--- config.mk ---
export PLATFORM = asap7
export DESIGN_NAME = renkon_conv_ctrl
export DESIGN_NICKNAME = d
export VERILOG_FILES = /design/src/rtl/renkon_conv_ctrl_pkg.sv /design/src/rtl/renkon_ctrl_delay.sv /design/src/rtl/renkon_conv_ctrl.sv
export SDC_FILE = /design/constraint.sdc
export NUM_CORES = 1
export LEC_CHECK = 0
export BUFFER_PORTS_ARGS = -buffer_cell BUFx4_ASAP7_75t_R
export CAP_MARGIN = 40
export CORE_UTILIZATION = 55
export CORNER = BC
export CTS_CLUSTER_SIZE = 10
export DETAILED_ROUTE_END_ITERATION = 16
export PLACE_DENSITY = 0.79
export SYNTH_ARGS = -nofsm -noshare
export SYNTH_HDL_FRONTEND = slang
export SYNTH_SLANG_ARGS = --single-unit
--- constraint.sdc ---
# times in ps, capacitances in fF
create_clock -name clk -period 300 [get_ports clk]
set_clock_uncertainty 5 [all_clocks]
set_input_delay 0 -clock clk [delete_from_list [all_inputs] [get_ports clk]]
set_output_delay 0 -clock clk [all_outputs]
set_load 2 [all_outputs]
--- src/rtl/renkon_conv_ctrl_pkg.sv ---
// renkon_conv_ctrl_pkg
//   Shared widths, latencies and types for the renkon conv-layer sequencer
//   and its helpers (delay line, later the pool/linear controllers).
//   Contents:
//     CWIDTH   channel count/index width
//     MWIDTH   map edge width
//     AWIDTH   output/weight address width (>= 2*MWIDTH)
//     LWIDTH   fixed-point shift width
//     CONV_LAT conv tree latency, operands in -> fmap out
//     FSIZE    filter edge of the 5x5 tree
//     ctrl_state_t  sequencer states
//     fmap_tag_t    sideband carried alongside each window through the tree
package renkon_conv_ctrl_pkg;

  localparam int CWIDTH   = 8;
  localparam int MWIDTH   = 8;
  localparam int AWIDTH   = 20;
  localparam int LWIDTH   = 5;
  localparam int CONV_LAT = 5;
  localparam int FSIZE    = 5;
  localparam int TAPS     = FSIZE * FSIZE;
  localparam int TAP_W    = $clog2(TAPS);
  localparam int DRAIN_W  = $clog2(CONV_LAT);

  typedef enum logic [2:0] {
    S_IDLE,
    S_WLOAD,
    S_CONV,
    S_DRAIN,
    S_DONE
  } ctrl_state_t;

  // Travels through the delay line so the accumulator strobes line up
  // with the fmap the tree produces for that window.
  typedef struct packed {
    logic              first_ich;
    logic              last_ich;
    logic [AWIDTH-1:0] addr;
  } fmap_tag_t;

endpackage

--- src/rtl/renkon_ctrl_delay.sv ---
// renkon_ctrl_delay
//   Fixed-depth valid+payload shift register used to line control strobes
//   up with a fixed-latency datapath. Shifts every cycle regardless of
//   controller state; rst and clr both empty it synchronously.
//   Ports:
//     clk        clock
//     rst        synchronous active-high reset
//     clr        synchronous flush
//     in_valid   entry valid at stage 0 input
//     in_data    entry payload
//     out_valid  valid leaving the last stage (DEPTH cycles after in_valid)
//     out_data   payload leaving the last stage
//   DEPTH must be at least 2.
module renkon_ctrl_delay
  import renkon_conv_ctrl_pkg::*;
#(
  parameter int DEPTH = CONV_LAT,
  parameter int WIDTH = 8
) (
  input  logic             clk,
  input  logic             rst,
  input  logic             clr,
  input  logic             in_valid,
  input  logic [WIDTH-1:0] in_data,
  output logic             out_valid,
  output logic [WIDTH-1:0] out_data
);

  logic [DEPTH-1:0] vld;
  logic [WIDTH-1:0] dat [DEPTH];

  // Plain shift: stage i takes stage i-1 every cycle. Payload is cleared
  // along with valid so a flushed line never leaks stale addresses.
  always_ff @(posedge clk) begin
    if (rst || clr) begin
      vld <= '0;
      for (int i = 0; i < DEPTH; i++) dat[i] <= '0;
    end else begin
      vld    <= {vld[DEPTH-2:0], in_valid};
      dat[0] <= in_data;
      for (int i = 1; i < DEPTH; i++) dat[i] <= dat[i-1];
    end
  end

  assign out_valid = vld[DEPTH-1];
  assign out_data  = dat[DEPTH-1];

endmodule

--- src/rtl/renkon_conv_ctrl.sv ---
// renkon_conv_ctrl
//   Sequencer for the 5x5 convolution tree. For each accepted request it
//   walks output channel -> input channel, loading 25 weights per pair and
//   then sweeping every 5x5 window of the input map (one per cycle). The
//   accumulator/writeback strobes are delayed by the tree latency so they
//   arrive with the matching fmap.
//   Ports:
//     clk, rst        clock, synchronous active-high reset
//     req             start pulse, honoured only when idle and not acking
//     _isize/_osize   input/output channel counts (latched on accept)
//     _fsize          input map edge (latched on accept)
//     _qbits/qbits    fixed-point shift in / latched copy for the tree
//     ack, busy       completion pulse / in-progress flag
//     w_we, w_addr    weight-load strobe and address
//     win_oe, win_row, win_col  window buffer enable and window origin
//     conv_oe         operands valid at tree input
//     acc_clr, acc_en accumulator load-vs-add and enable
//     out_we, out_addr  result writeback strobe and address
module renkon_conv_ctrl
  import renkon_conv_ctrl_pkg::*;
(
  input  logic              clk,
  input  logic              rst,
  input  logic              req,
  input  logic [CWIDTH-1:0] _isize,
  input  logic [CWIDTH-1:0] _osize,
  input  logic [MWIDTH-1:0] _fsize,
  input  logic [LWIDTH-1:0] _qbits,
  output logic [LWIDTH-1:0] qbits,
  output logic              ack,
  output logic              busy,
  output logic              w_we,
  output logic [AWIDTH-1:0] w_addr,
  output logic              win_oe,
  output logic [MWIDTH-1:0] win_row,
  output logic [MWIDTH-1:0] win_col,
  output logic              conv_oe,
  output logic              acc_clr,
  output logic              acc_en,
  output logic              out_we,
  output logic [AWIDTH-1:0] out_addr
);

  ctrl_state_t       state;
  logic [CWIDTH-1:0] isize_r;
  logic [CWIDTH-1:0] osize_r;
  logic [CWIDTH-1:0] ich;
  logic [CWIDTH-1:0] och;
  logic [MWIDTH-1:0] o_edge;
  logic [TAP_W-1:0]  tap;
  logic [DRAIN_W-1:0] drain_cnt;
  logic [AWIDTH-1:0] out_pos;
  logic [AWIDTH-1:0] och_base;

  logic start;
  logic cfg_bad;
  logic last_col;
  logic last_row;
  logic last_ich;
  logic last_och;

  fmap_tag_t               push_tag;
  fmap_tag_t               pop_tag;
  logic                    pop_valid;
  logic [$bits(fmap_tag_t)-1:0] pop_data;

  // A req landing in the ack cycle is dropped: state is already S_IDLE
  // there, so the ack flag itself masks it.
  assign start    = (state == S_IDLE) && req && !ack;
  assign cfg_bad  = (_isize == '0) || (_osize == '0) || (_fsize < MWIDTH'(FSIZE));
  assign last_col = (win_col == o_edge - MWIDTH'(1));
  assign last_row = (win_row == o_edge - MWIDTH'(1));
  assign last_ich = (ich == isize_r - CWIDTH'(1));
  assign last_och = (och == osize_r - CWIDTH'(1));

  // Sideband for the window currently on the tree input. Zeroed when no
  // window is issued so the delay line carries nothing meaningful then.
  always_comb begin
    push_tag = '0;
    if (conv_oe) begin
      push_tag.first_ich = (ich == '0);
      push_tag.last_ich  = last_ich;
      push_tag.addr      = out_pos;
    end
  end

  // Main sequencer. Outputs are registered: each branch sets the strobes
  // for the cycle the FSM is moving into. Weight address is one running
  // counter because (och, ich) pairs are visited in address order; the
  // output address restarts at the channel base each input-channel pass
  // and the base advances by simply continuing from the last window.
  always_ff @(posedge clk) begin
    if (rst) begin
      state     <= S_IDLE;
      isize_r   <= '0;
      osize_r   <= '0;
      o_edge    <= '0;
      qbits     <= '0;
      ich       <= '0;
      och       <= '0;
      tap       <= '0;
      drain_cnt <= '0;
      out_pos   <= '0;
      och_base  <= '0;
      ack       <= 1'b0;
      busy      <= 1'b0;
      w_we      <= 1'b0;
      w_addr    <= '0;
      win_oe    <= 1'b0;
      conv_oe   <= 1'b0;
      win_row   <= '0;
      win_col   <= '0;
    end else begin
      ack     <= 1'b0;
      w_we    <= 1'b0;
      win_oe  <= 1'b0;
      conv_oe <= 1'b0;
      case (state)
        S_IDLE: begin
          busy <= 1'b0;
          if (start) begin
            busy     <= 1'b1;
            isize_r  <= _isize;
            osize_r  <= _osize;
            o_edge   <= _fsize - MWIDTH'(FSIZE - 1);
            qbits    <= _qbits;
            ich      <= '0;
            och      <= '0;
            tap      <= '0;
            out_pos  <= '0;
            och_base <= '0;
            w_addr   <= '0;
            win_row  <= '0;
            win_col  <= '0;
            if (cfg_bad) begin
              state <= S_DONE;
            end else begin
              state <= S_WLOAD;
              w_we  <= 1'b1;
            end
          end
        end

        S_WLOAD: begin
          w_addr <= w_addr + AWIDTH'(1);
          if (tap == TAP_W'(TAPS - 1)) begin
            tap     <= '0;
            state   <= S_CONV;
            win_oe  <= 1'b1;
            conv_oe <= 1'b1;
          end else begin
            tap  <= tap + TAP_W'(1);
            w_we <= 1'b1;
          end
        end

        S_CONV: begin
          if (!(last_col && last_row)) begin
            win_oe  <= 1'b1;
            conv_oe <= 1'b1;
            out_pos <= out_pos + AWIDTH'(1);
            if (last_col) begin
              win_col <= '0;
              win_row <= win_row + MWIDTH'(1);
            end else begin
              win_col <= win_col + MWIDTH'(1);
            end
          end else begin
            win_row <= '0;
            win_col <= '0;
            if (!last_ich) begin
              ich     <= ich + CWIDTH'(1);
              out_pos <= och_base;
              state   <= S_WLOAD;
              w_we    <= 1'b1;
            end else begin
              ich <= '0;
              if (!last_och) begin
                och      <= och + CWIDTH'(1);
                och_base <= out_pos + AWIDTH'(1);
                out_pos  <= out_pos + AWIDTH'(1);
                state    <= S_WLOAD;
                w_we     <= 1'b1;
              end else begin
                drain_cnt <= '0;
                state     <= S_DRAIN;
              end
            end
          end
        end

        S_DRAIN: begin
          if (drain_cnt == DRAIN_W'(CONV_LAT - 1)) begin
            drain_cnt <= '0;
            state     <= S_DONE;
          end else begin
            drain_cnt <= drain_cnt + DRAIN_W'(1);
          end
        end

        S_DONE: begin
          ack   <= 1'b1;
          state <= S_IDLE;
        end

        default: state <= S_IDLE;
      endcase
    end
  end

  // The line is empty whenever the sequencer is idle, so flushing it there
  // costs nothing and guards against any leftover entry.
  renkon_ctrl_delay #(
    .DEPTH (CONV_LAT),
    .WIDTH ($bits(fmap_tag_t))
  ) u_delay (
    .clk       (clk),
    .rst       (rst),
    .clr       (state == S_IDLE),
    .in_valid  (conv_oe),
    .in_data   (push_tag),
    .out_valid (pop_valid),
    .out_data  (pop_data)
  );

  assign pop_tag  = fmap_tag_t'(pop_data);
  assign acc_en   = pop_valid;
  assign acc_clr  = pop_valid & pop_tag.first_ich;
  assign out_we   = pop_valid & pop_tag.last_ich;
  assign out_addr = pop_tag.addr;

endmodule
==> results of run 1 <==
[synth_stat cells, types with 4 or more instances]
cell type,instances,area share [%]
AOI21x1_ASAP7_75t_R,38,2.5
AND3x1_ASAP7_75t_R,43,2.2
OA211x2_ASAP7_75t_R,34,2.3
OA31x2_ASAP7_75t_R,4,0.50
OR3x1_ASAP7_75t_R,55,2.8
BUFx3_ASAP7_75t_R,4,0.20
NOR3x1_ASAP7_75t_R,4,0.37
DFFHQNx1_ASAP7_75t_R,251,42
AND5x1_ASAP7_75t_R,4,0.27
NAND2x1_ASAP7_75t_R,58,2.9
OA21x2_ASAP7_75t_R,64,3.8
OAI21x1_ASAP7_75t_R,34,2.3
OR2x2_ASAP7_75t_R,48,2.4
OR4x1_ASAP7_75t_R,34,2.0
AO21x1_ASAP7_75t_R,79,4.0
AND4x1_ASAP7_75t_R,24,1.4
OR5x1_ASAP7_75t_R,11,0.74
BUFx2_ASAP7_75t_R,95,4.0
AO31x2_ASAP7_75t_R,5,0.67
NOR2x1_ASAP7_75t_R,171,8.6
XOR2x2_ASAP7_75t_R,13,1.2
AND2x2_ASAP7_75t_R,33,1.7
XNOR2x2_ASAP7_75t_R,46,4.2
AO32x1_ASAP7_75t_R,15,1.0
INVx1_ASAP7_75t_R,126,3.2
AO221x1_ASAP7_75t_R,4,0.34
BUFx6f_ASAP7_75t_R,5,0.42
AOI211x1_ASAP7_75t_R,4,0.40
[critical path: stages (launching register included)]
cell and delay, ps:
DFFHQNx1_ASAP7_75t_R 46, BUFx3_ASAP7_75t_R 22, XOR2x2_ASAP7_75t_R 23, OR3x1_ASAP7_75t_R 24
AO31x2_ASAP7_75t_R 14, OR5x1_ASAP7_75t_R 32, OR4x2_ASAP7_75t_R 41, BUFx6f_ASAP7_75t_R 19
OA21x2_ASAP7_75t_R 24, OR2x2_ASAP7_75t_R 21, AOI21x1_ASAP7_75t_R 8
[layout make-up]
type / count / area, µm² / area share, %
Multi-Input combinational cell: 835 / 86.5 / 42.1
Clock inverter: 1 / 0.0729 / 0.0355
Timing Repair Buffer: 349 / 30.9 / 15.0
Inverter: 128 / 5.64 / 2.74
Tap cell: 130 / 3.79 / 1.84
Clock buffer: 35 / 5.42 / 2.64
Sequential cell: 251 / 73.2 / 35.6
[through the flow]
stage	hold slack (ps)	std cells	area [µm²]	setup slack, ps
after global routing	0.553	1729	206	-2.48
final	3.51	1729	206	0.423
after detailed placement	22.5	1533	188	-1.54
after CTS	0.345	1712	204	0.725
after global placement	22.0	1533	188	3.37
after floorplan	5.71	1321	174	1.50
[report_power, final]
| part | internal [W] | total (W) | switching, W |
|---|---|---|---|
| clock network | 0.000455 | 0.000875 | 0.000420 |
| registers | 0.00140 | 0.00149 | 0.0000880 |
| logic | 0.000913 | 0.00184 | 0.000929 |
[flip-flops by register name, indices dropped and copies added, names as in the netlist, 5 cells and up]
name,count
isize_r,8
win_row,8
u_delay.vld,5
osize_r,8
win_col,8
ich,8
out_pos,20
tap,5
o_edge,8
u_delay.dat,110
qbits,5
w_addr,20
och_base,20
och,8
[worst min-delay path by stage]
stage,startpoint,endpoint,slack (ps),depth (start not counted)
after detailed placement,rst,win_row[2],23,2
after floorplan,rst,u_delay.vld[0],6,2
after global routing,_fsize[7],state[2],0.6,7
after global placement,rst,win_row[2],22,2
after CTS,_fsize[7],state[2],0.3,7
final,_fsize[7],state[2],4,7
[layer usage]
metal,global-route usage [%],up-vias
M1,-,4916
M2,23.2,6579
M3,23.5,756
M4,2.47,97
M5,1.92,0
M6,0,0
M7,0,-
[logic make-up after synthesis]
group                      Yosys count  synth area share (%)
AOI/OAI and AO/OA                  282                  17.9
adders and majority gates            1                0.0755
and+or+nand+nor                    490                  26.0
DFF                                251                  42.1
xor gates and xnor gates            62                  5.75
buffers and inverters              235                  8.21
[what timing repair did]
action,CTS,global route
gates resized for setup,3,9
endpoints found under the hold margin,82,0
setup endpoints to repair,11,22
pin swaps,3,6
hold buffers,141,0
setup buffers,2,17
==> results_tabular.tex, run 1 <==
\begin{tabular}{lr}
\hline
Metric & Value \\
\hline
\multicolumn{2}{l}{\textbf{Drt}} \\
\quad Sum of routed wire segments on M2 & 1.21 mm \\
\quad Count of TritonRoute iterations in the first routing pass & 4 \\
\quad Routed wire length per instance & 2.01 µm \\
\quad DRC violation total after the first TritonRoute iteration & 291 \\
\quad Max Used Layer & M5 \\
\quad M3 WL & 1.81 mm \\
\quad Remaining routing DRC violations & 0 \\
\quad Number of vias after detailed routing & 12300 \\
\quad Via-to-Cell Ratio & 7.14 \\
\quad Wire length on M4 & 376 µm \\
\quad Wire length after detailed routing & 3.48 mm \\
\quad Detail Route Antenna Nets & 0 \\
\multicolumn{2}{l}{\textbf{Power and ir drop}} \\
\quad Power density relative to cell area & 20500 mW/mm² \\
\quad Worst ir drop on vdd & 0.00655 V \\
\quad Post-layout total power & 0.00421 W \\
\quad Lkg Pwr & 135 nW \\
\multicolumn{2}{l}{\textbf{GRT}} \\
\quad Total global routing track utilization & 10.6\% \\
\quad GRT overflow & 0 \\
\quad Vias in the first global route & 11500 \\
\quad Global-route wire length before repair & 5.52 mm \\
\quad Largest net degree at the start of global routing & 45 \\
\multicolumn{2}{l}{\textbf{Critical path}} \\
\quad Critical-path maximum fanout & 7 \\
\quad Destination of the critical timing path & out\_pos[5] \\
\quad Critical Path End Type & flop \\
\quad Required time reported for the critical path endpoint & 353 ps \\
\quad Crit Path Category & reg2reg \\
\quad Crit path launch & o\_edge[1] \\
\quad Cells on worst reg2reg path & 10 \\
\quad Data arrival time of the critical path & 352 ps \\
\quad Reg-to-reg setup timing slack & 0.4 ps \\
\quad Worst r2r dst & out\_pos[5] \\
\quad Sort of element at the start of the critical path & flop \\
\quad Reg-to-Reg Start & o\_edge[1] \\
\multicolumn{2}{l}{\textbf{Synth}} \\
\quad Cell area after technology mapping & 174 µm² \\
\quad Mapped Avg Cell Area & 0.132 µm² \\
\quad Most used flip-flop cell after synthesis & DFFHQNx1\_ASAP7\_75t\_R \\
\quad Number of unique standard cell types used by synthesis & 37 \\
\quad Number of nets produced by synthesis & 1353 \\
\quad Sequential share of the synthesized area & 42.1\% \\
\quad Synth async-reset ratio & 0\% \\
\quad Number of warnings reported in the yosys synthesis log & 2 \\
\quad Number of cells produced by synthesis & 1321 \\
\quad Post-synthesis register bit count & 251 \\
\multicolumn{2}{l}{\textbf{STA}} \\
\quad Count of endpoints failing setup in the final report & 0 \\
\quad Worst-case headroom to the max-slew limit & 65.2\% \\
\quad Final Hold Violating Endpoints & 0 \\
\quad Final critical delay including setup and external delays & 300 ps \\
\quad Top achievable clock speed & 3.34 GHz \\
\quad Tcrit/Tclk final & 99.9\% \\
\quad Pins Over Slew Limit & 0 \\
\quad Setup Total Neg Slack & 0 ps \\
\quad RSZ-0062 raised after global routing & true \\
\quad Worst Max-Slew Pin Slew & 111 ps \\
\multicolumn{2}{l}{\textbf{Job}} \\
\quad Number of maximum-capacitance violations & 0 \\
\multicolumn{2}{l}{\textbf{Clock tree}} \\
\quad Clock-pin slew of the registers on the worst-case setup and hold paths & 12 ps \\
\quad Clock Path Buffers & 3 \\
\quad TritonCTS clock tree & built \\
\quad CTS Buf Count & 29 \\
\quad Insertion delay of the later-clocked pin in the worst-skew pair & 75 ps \\
\quad CTS sink cnt & 251 \\
\quad H-tree Lvls & 1 \\
\quad Root Driver & BUFx4\_ASAP7\_75t\_R \\
\multicolumn{2}{l}{\textbf{Run status}} \\
\quad Outcome & finished clean \\
\multicolumn{2}{l}{\textbf{Place}} \\
\quad Placer Congestion & 0.574 \\
\quad IO buf count & 100 \\
\quad Detailed-placement wirelength estimate & 2.21 mm \\
\multicolumn{2}{l}{\textbf{Floorplanning}} \\
\quad Placeable Area & 311 µm² \\
\quad Initial Util & 55.9\% \\
\quad Die boundary width & 19.8 µm \\
\quad Die Span Y & 19.8 µm \\
\quad Die Outline Area & 391 µm² \\
\quad I/O pin count & 101 \\
\quad Row count & 65 \\
\multicolumn{2}{l}{\textbf{Cells and area}} \\
\quad Commonest non-fill, non-tap cells in the layout & DFFHQNx1\_ASAP7\_75t\_R (247), NOR2x1\_ASAP7\_75t\_R (170), BUFx2\_ASAP7\_75t\_R (144) \\
\quad Number of antenna diodes & 0 \\
\quad Area grow syn2layout & 18.3\% \\
\quad Utilization after layout & 66.2\% \\
\quad Nets@finish & 1626 \\
\quad Fraction of layout instances using a drive strength above 1 & 40.6\% \\
\quad Leading cell type in the layout, fill and taps excluded & DFFHQNx1\_ASAP7\_75t\_R \\
\quad Count of filler cells inserted in the layout & 1371 \\
\multicolumn{2}{l}{\textbf{Worst hold path}} \\
\quad Classification of the worst-slack hold path & in2reg \\
\hline
\end{tabular}
No activity file was read; power rests on OpenSTA's default activity.
==> run 2, diff against run 1 <==
- CORE_UTILIZATION: 55 -> 61
- HOLD_SLACK_MARGIN: unset -> 12.0
- PLACE_DENSITY: 0.79 -> 0.82
- clock period: 300 -> 285 ps (I/O delays scaled with it)
==> results_tabular.tex, run 2 (synthesis gave the netlist of run 1 again) <==
\begin{tabular}{lr}
\hline
Metric & Value \\
\hline
\multicolumn{2}{l}{\textbf{Drt}} \\
\quad Detail Route Antenna Nets & 0 (unchanged) \\
\quad Routed wire length per instance & 2.25 µm (+12\%) \\
\quad M3 WL & 2.15 mm (+19\%) \\
\quad DRC violation total after the first TritonRoute iteration & 344 (+18\%) \\
\quad Number of vias after detailed routing & 13400 (+8.5\%) \\
\quad Wire length after detailed routing & 4.07 mm (+17\%) \\
\quad Wire length on M4 & 478 µm (+27\%) \\
\quad Remaining routing DRC violations & 0 (unchanged) \\
\quad Via-to-Cell Ratio & 7.42 (+3.9\%) \\
\quad Sum of routed wire segments on M2 & 1.23 mm (+1.4\%) \\
\quad Count of TritonRoute iterations in the first routing pass & 6 (+2) \\
\multicolumn{2}{l}{\textbf{Critical path}} \\
\quad Data arrival time of the critical path & 372 ps (+19 ps) \\
\quad Sort of element at the start of the critical path & flop \\
\quad Crit path buf inv count & 1 (-1) \\
\quad Crit path cell chain & AND3x1 -> XNOR2x2 -> XNOR2x2 -> AND4x1 -> AND5x2 -> OA211x2 -> BUFx6f -> AND5x2 -> AO221x1 \\
\quad Crit Path Category & reg2reg \\
\quad Critical-path maximum fanout & 6 (-1) \\
\quad Kind of cell adding the most delay to the critical path & simple AND/OR/NAND/NOR gates \\
\quad Reg-to-reg setup timing slack & -27 ps (-28 ps) \\
\quad Required time reported for the critical path endpoint & 344 ps (-9 ps) \\
\quad Reg-to-Reg Start & o\_edge[0] \\
\quad Worst r2r dst & och[2] \\
\quad Max stage delay on crit path & 51 ps (+5 ps) \\
\quad Cells on worst reg2reg path & 9 (-1) \\
\quad Critical Path End Type & flop \\
\quad Critical-path cell with the highest stage delay & DFFHQNx1\_ASAP7\_75t\_R \\
\quad Crit path launch & o\_edge[0] \\
\multicolumn{2}{l}{\textbf{Floorplanning}} \\
\quad Die Span Y & 18.9 µm (-4.5\%) \\
\quad Row count & 62 (-4.6\%) \\
\quad Initial Util & 61.6\% (+5.7 points) \\
\quad Die Outline Area & 356 µm² (-8.9\%) \\
\quad Placeable Area & 282 µm² (-9.3\%) \\
\quad Die boundary width & 18.9 µm (-4.5\%) \\
\quad I/O pin count & 101 (unchanged) \\
\multicolumn{2}{l}{\textbf{Place}} \\
\quad Placed cell area & 192 µm² (+2.5\%) \\
\quad Worst slack after detailed placement & -19.5 ps (-18.0 ps) \\
\quad IO buf count & 100 (unchanged) \\
\quad Cell count after placement & 1574 (+2.7\%) \\
\quad Detailed-placement wirelength estimate & 2.25 mm (+1.8\%) \\
\quad Placer Congestion & 0.568 (-0.92\%) \\
\multicolumn{2}{l}{\textbf{Worst hold path}} \\
\quad Capture endpoint of the worst hold path & isize\_r[7] \\
\quad Worst hold stages & 8 (+1) \\
\quad Classification of the worst-slack hold path & in2reg \\
\quad Hold Crit Start & \_isize[7] \\
\multicolumn{2}{l}{\textbf{GRT}} \\
\quad Largest net degree at the start of global routing & 45 (unchanged) \\
\quad Vias in the first global route & 12800 (+11\%) \\
\quad GRT overflow & 0 (unchanged) \\
\quad Total global routing track utilization & 13.4\% (+2.8 points) \\
\quad Global-route wire length before repair & 6.28 mm (+14\%) \\
\multicolumn{2}{l}{\textbf{Clock tree}} \\
\quad H-tree Lvls & 1 (unchanged) \\
\quad TritonCTS clock tree & built \\
\quad Insertion delay of the later-clocked pin in the worst-skew pair & 79 ps (+4 ps) \\
\quad Clock-pin slew of the registers on the worst-case setup and hold paths & 13 ps (about the same) \\
\quad Root Driver & BUFx4\_ASAP7\_75t\_R \\
\quad CTS Buf Count & 29 (unchanged) \\
\quad Clock Path Buffers & 3 (unchanged) \\
\quad CTS sink cnt & 251 (unchanged) \\
\multicolumn{2}{l}{\textbf{Cells and area}} \\
\quad Fraction of layout instances using a drive strength above 1 & 44.2\% (+3.6 points) \\
\quad Count of filler cells inserted in the layout & 1120 (-18\%) \\
\quad Fin area & 214 µm² (+4.0\%) \\
\quad Nets@finish & 1706 (+4.9\%) \\
\quad Number of antenna diodes & 0 (unchanged) \\
\quad Top register by number of flip-flops & u\_delay.dat \\
\quad Area grow syn2layout & 23.0\% \\
\quad Commonest non-fill, non-tap cells in the layout & DFFHQNx1\_ASAP7\_75t\_R (248), BUFx2\_ASAP7\_75t\_R (185), NOR2x1\_ASAP7\_75t\_R (164) \\
\quad Non-filler cells in the finished layout & 1806 (+4.5\%) \\
\quad Utilization after layout & 75.8\% (+9.7 points) \\
\quad Leading cell type in the layout, fill and taps excluded & DFFHQNx1\_ASAP7\_75t\_R \\
\quad Flip-flop count of the largest register after layout & 110 (unchanged) \\
\multicolumn{2}{l}{\textbf{STA}} \\
\quad Worst-case setup margin in the final layout & -27.4 ps (-27.8 ps) \\
\quad Final Hold Violating Endpoints & 0 (unchanged) \\
\quad RSZ-0062 raised after global routing & true \\
\quad Count of endpoints failing setup in the final report & 68 (+68) \\
\quad Final critical delay including setup and external delays & 312 ps (+12.8 ps) \\
\quad Pins Over Slew Limit & 0 (unchanged) \\
\quad Top achievable clock speed & 3.20 GHz (-4.1\%) \\
\quad Worst Max-Slew Pin Slew & 113 ps (+1.81 ps) \\
\quad Worst-case headroom to the max-slew limit & 64.6\% (-0.57 points) \\
\quad Tcrit/Tclk final & 110\% (+9.8 points) \\
\multicolumn{2}{l}{\textbf{Power and ir drop}} \\
\quad Worst ir drop on vdd & 0.00756 V (+15\%) \\
\quad Post-layout total power & 0.00467 W (+11\%) \\
\quad Power density relative to cell area & 21800 mW/mm² (+6.6\%) \\
\quad Lkg Pwr & 144 nW (+6.4\%) \\
\multicolumn{2}{l}{\textbf{Run status}} \\
\quad Outcome & complete, but fails checks \\
\quad Violations in the final reports & negative setup slack \\
\multicolumn{2}{l}{\textbf{Job}} \\
\quad Number of maximum-capacitance violations & 0 (unchanged) \\
\hline
\end{tabular}
## run 2: cell types whose count changed in the layout (fill, tap and decap cells not counted), sizes merged
| cell | before | now |
|---|---|---|
| BUF | 384 | 467 |
## run 2: power by group
group	leakage, nW	switching, W	internal [W]
Combinational	97.8	0.00108	0.00108
Sequential	41.4	0.0000801	0.00148
Clock	4.72	0.000458	0.000487
Total	144	0.00162	0.00305
## run 2: area by class of cell
class / instances / area, µm² / area share, %
Sequential cell: 251 / 73.2 / 34.2
Clock buffer: 38 / 5.55 / 2.60
Clock inverter: 1 / 0.117 / 0.0545
Multi-Input combinational cell: 835 / 87.5 / 40.9
Tap cell: 124 / 3.62 / 1.69
Inverter: 128 / 5.66 / 2.65
Timing Repair Buffer: 429 / 38.1 / 17.8
## run 2: how the worst max path moves through the flow
stage                         to  slack [ps]  depth (start not counted)
finish                    och[2]         -27                          9
global route              och[2]         -27                          9
CTS                 och_base[12]         -11                         10
detailed placement   out_pos[15]         -20                          9
global placement     out_pos[15]         -17                          9
floorplan            och_base[4]         -11                         10
## run 2: stage by stage
stage | hold WS, ps | setup TNS (ps)
after floorplan | 5.71 | -343
after global placement | 23.4 | -459
after detailed placement | 22.9 | -621
after CTS | 12.6 | -264
after global routing | 14.1 | -1175
final | 17.8 | -1186
## run 2: timing repair
item / in CTS / in global routing
setup buffers: 8 / 8
gates resized for setup: 16 / 17
setup endpoints to repair: 55 / 66
gates cloned: 1 / 0
hold endpoints to repair: 145 / 0
hold buffers: 177 / 0
pin swaps: 28 / 32
## run 2: worst register-to-register path: stages, from the launching register on
cell and delay (ps):
DFFHQNx1_ASAP7_75t_R 51, AND3x1_ASAP7_75t_R 27, XNOR2x2_ASAP7_75t_R 32, XNOR2x2_ASAP7_75t_R 24, AND4x1_ASAP7_75t_R 29, AND5x2_ASAP7_75t_R 34
OA211x2_ASAP7_75t_R 32, BUFx6f_ASAP7_75t_R 20, AND5x2_ASAP7_75t_R 30, AO221x1_ASAP7_75t_R 16
## run 2: layer usage
layer	up-vias	part of all wire [%]	track usage, %
M6	0	0	0
M4	209	12	3.57
M2	7029	30	26.0
M3	1080	53	30.2
M1	5078	-	-
M7	-	0	0
M5	0	5.2	4.97
==> run 3, diff against run 2 <==
- CORE_MARGIN: unset -> 0.5
- PLACE_DENSITY: 0.82 -> unset
- PLACE_DENSITY_LB_ADDON: unset -> 0.25
- SKIP_LAST_GASP: unset -> 1
==> results_tabular.tex, run 3 (synthesis gave the netlist of run 1 again) <==
\begin{tabular}{lr}
\hline
Metric & Value \\
\hline
\multicolumn{2}{l}{\textbf{Floorplanning}} \\
\quad Initial Util & 61.8\% (+0.20 points) \\
\quad Row count & 62 (unchanged) \\
\quad Die Outline Area & 320 µm² (-10\%) \\
\quad Die Span Y & 17.9 µm (-5.3\%) \\
\quad Placeable Area & 281 µm² (-0.32\%) \\
\quad I/O pin count & 101 (unchanged) \\
\quad Die boundary width & 17.9 µm (-5.3\%) \\
\multicolumn{2}{l}{\textbf{Drt}} \\
\quad Number of vias after detailed routing & 13100 (-2.4\%) \\
\quad Via-to-Cell Ratio & 7.23 (-2.5\%) \\
\quad Detail Route Antenna Nets & 0 (unchanged) \\
\quad DRC violation total after the first TritonRoute iteration & 313 (-9.0\%) \\
\quad Remaining routing DRC violations & 0 (unchanged) \\
\quad Wire length after detailed routing & 3.83 mm (-6.0\%) \\
\quad Count of TritonRoute iterations in the first routing pass & 4 (-2) \\
\quad Routed wire length per instance & 2.12 µm (-6.1\%) \\
\multicolumn{2}{l}{\textbf{Cells and area}} \\
\quad Utilization after layout & 76.3\% (+0.51 points) \\
\quad Flip-flop count of the largest register after layout & 110 (unchanged) \\
\quad Fin area & 215 µm² (+0.35\%) \\
\quad FF/Latch Area & 73.3 µm² (about the same) \\
\quad Area grow syn2layout & 23.4\% \\
\quad Number of antenna diodes & 0 (unchanged) \\
\quad Fraction of layout instances using a drive strength above 1 & 44.1\% (-0.11 points) \\
\quad Nets@finish & 1704 (-0.12\%) \\
\quad Commonest non-fill, non-tap cells in the layout & DFFHQNx1\_ASAP7\_75t\_R (246), BUFx2\_ASAP7\_75t\_R (184), NOR2x1\_ASAP7\_75t\_R (163) \\
\quad Count of filler cells inserted in the layout & 1161 (+3.7\%) \\
\quad Area of the multi-input gates & 87.2 µm² (-0.42\%) \\
\quad Non-filler cells in the finished layout & 1808 (+0.11\%) \\
\quad Leading cell type in the layout, fill and taps excluded & DFFHQNx1\_ASAP7\_75t\_R \\
\quad Top register by number of flip-flops & u\_delay.dat \\
\multicolumn{2}{l}{\textbf{Critical path}} \\
\quad Reg-to-Reg Start & o\_edge[1] \\
\quad Total number of cells along the worst setup path & 10 (+1) \\
\quad Crit Path Category & reg2reg \\
\quad Crit path buf inv count & 3 (+2) \\
\quad Worst r2r dst & och[2] \\
\quad Critical Path End Type & flop \\
\quad Crit path cell chain & BUFx3 -> INVx1 -> AND4x1 -> OA31x2 -> AND5x2 -> AND5x2 -> OA211x2 -> BUFx6f -> AND5x1 -> AO221x1 \\
\quad Reg-to-reg setup timing slack & -24 ps (+3 ps) \\
\quad Cells on worst reg2reg path & 10 (+1) \\
\quad Sort of element at the start of the critical path & flop \\
\quad Max stage delay on crit path & 46 ps (-5 ps) \\
\quad Kind of cell adding the most delay to the critical path & simple AND/OR/NAND/NOR gates \\
\quad Required time reported for the critical path endpoint & 345 ps (about the same) \\
\quad Most numerous cell on the critical path & AND5x2\_ASAP7\_75t\_R \\
\quad Data arrival time of the critical path & 370 ps (-2 ps) \\
\quad Critical-path maximum fanout & 7 (+1) \\
\quad Critical-path cell with the highest stage delay & DFFHQNx1\_ASAP7\_75t\_R \\
\multicolumn{2}{l}{\textbf{GRT}} \\
\quad Global-route wire length before repair & 6.00 mm (-4.5\%) \\
\quad Largest net degree at the start of global routing & 45 (unchanged) \\
\quad Vias in the first global route & 12500 (-2.5\%) \\
\quad Total global routing track utilization & 14.3\% (+0.93 points) \\
\quad GRT overflow & 0 (unchanged) \\
\multicolumn{2}{l}{\textbf{STA}} \\
\quad Worst-case setup margin in the final layout & -24.2 ps (+3.22 ps) \\
\quad Tcrit/Tclk final & 108\% (-1.1 points) \\
\quad Final Hold Violating Endpoints & 0 (unchanged) \\
\quad Count of endpoints failing setup in the final report & 69 (+1.5\%) \\
\quad Pins Over Slew Limit & 0 (unchanged) \\
\quad Worst Max-Slew Pin Slew & 112 ps (-1.62 ps) \\
\quad Top achievable clock speed & 3.23 GHz (+1.0\%) \\
\quad RSZ-0062 raised after global routing & true \\
\quad Worst-case headroom to the max-slew limit & 65.1\% (+0.51 points) \\
\quad Final critical delay including setup and external delays & 309 ps (-3.22 ps) \\
\multicolumn{2}{l}{\textbf{Worst hold path}} \\
\quad Worst hold stages & 9 (+1) \\
\quad Hold Crit Start & req \\
\quad Capture endpoint of the worst hold path & state[0] \\
\quad Classification of the worst-slack hold path & in2reg \\
\multicolumn{2}{l}{\textbf{Power and ir drop}} \\
\quad Post-layout total power & 0.00478 W (+2.3\%) \\
\quad Proportion of power drawn by the clock network & 22.6\% (+2.3 points) \\
\quad Switching fraction of total power & 33.5\% (-1.2 points) \\
\quad Internal power component & 0.00317 W (+4.2\%) \\
\quad Share of power burned in combinational logic & 44.8\% (-1.6 points) \\
\quad Worst ir drop on vdd & 0.00902 V (+19\%) \\
\quad Lkg Pwr & 145 nW (+0.61\%) \\
\quad Power density relative to cell area & 22300 mW/mm² (+2.0\%) \\
\quad Sequential fraction of design power & 32.6\% (-0.7 points) \\
\quad Sw power & 0.00160 W (-1.1\%) \\
\multicolumn{2}{l}{\textbf{Job}} \\
\quad Number of maximum-capacitance violations & 0 (unchanged) \\
\multicolumn{2}{l}{\textbf{Run status}} \\
\quad Violations in the final reports & negative setup slack \\
\quad Outcome & complete, but fails checks \\
\multicolumn{2}{l}{\textbf{Place}} \\
\quad Placed cell area & 192 µm² (-0.41\%) \\
\quad Cell count after placement & 1567 (-0.44\%) \\
\quad Placer Congestion & 0.560 (-1.5\%) \\
\quad Detailed-placement wirelength estimate & 2.19 mm (-2.4\%) \\
\quad IO buf count & 100 (unchanged) \\
\multicolumn{2}{l}{\textbf{Clock tree}} \\
\quad TritonCTS clock tree & built \\
\quad Clock Path Buffers & 3 (unchanged) \\
\quad Insertion delay of the later-clocked pin in the worst-skew pair & 76 ps (-3 ps) \\
\quad Root Driver & BUFx4\_ASAP7\_75t\_R \\
\quad CTS sink cnt & 251 (unchanged) \\
\quad CTS Buf Count & 30 (+3.4\%) \\
\quad Clock-pin slew of the registers on the worst-case setup and hold paths & 13 ps (about the same) \\
\quad H-tree Lvls & 1 (unchanged) \\
\hline
\end{tabular}
==> run 3: per-layer routing <==
metal  vias to the layer above  share of wire, %  wire (µm)  global-route usage (%)
M4                         132                10        381                    2.73
M3                         914                54       2070                    33.0
M2                        6943                32       1230                    29.6
M5                           0               3.8        145                    3.64
M6                           0                 0          0                       0
M1                        5083                 -          -                       -
M7                           -                 0          0                       0
==> run 3: what timing repair did <==
action | CTS | global route
setup buffers | 12 | 7
hold endpoints to repair | 214 | 0
cloned | 2 | 0
resized for setup | 22 | 8
pin swaps | 32 | 14
setup endpoints to repair | 53 | 68
hold buffers | 176 | 0
==> run 3: power by group through the flow <==
| stage | registers (W) | clock network, W | logic [W] |
|---|---|---|---|
| after global placement | 0.00159 | 0 | 0.00183 |
| final | 0.00156 | 0.00108 | 0.00214 |
| after floorplan | 0.00158 | 0 | 0.00152 |
| after global routing | 0.00156 | 0.00112 | 0.00220 |
| after CTS | 0.00155 | 0.00108 | 0.00204 |
| after detailed placement | 0.00159 | 0 | 0.00184 |
==> run 3: final cells by class <==
type	instances	share of cell area, %
repair buffers	425	17.7
clock buffers	44	3.24
inverters	128	2.63
multi-input cells	836	40.6
well taps	124	1.69
flip-flops and latches	251	34.1
==> run 3: worst max-delay path by stage <==
| stage | start | endpoint | slack [ps] |
|---|---|---|---|
| 2_1_floorplan | o_edge[0] | och_base[4] | -11 |
| 3_3_place_gp | o_edge[2] | drain_cnt[1] | -15 |
| 3_5_place_dp | o_edge[2] | drain_cnt[1] | -19 |
| 4_1_cts | o_edge[2] | out_pos[12] | -15 |
| 5_1_grt | o_edge[2] | out_pos[4] | -27 |
| 6_report | o_edge[1] | och[2] | -24 |
==> run 3: per-stage QoR <==
stage	TNS (ps)	setup WS [ps]	hold slack, ps
floorplan	-343	-11.2	5.71
global placement	-373	-15.2	13.6
global route	-1298	-27.1	14.6
CTS	-498	-15.1	12.0
finish	-1045	-24.2	18.2
detailed placement	-511	-18.6	14.2
==> run 3: worst min-delay path, delay by kind of cell <==
kind,cells,cell delay [ps]
AO/OA/AOI/OAI,3,40
buffers and inverters,4,55
AND/OR/NAND/NOR,2,13
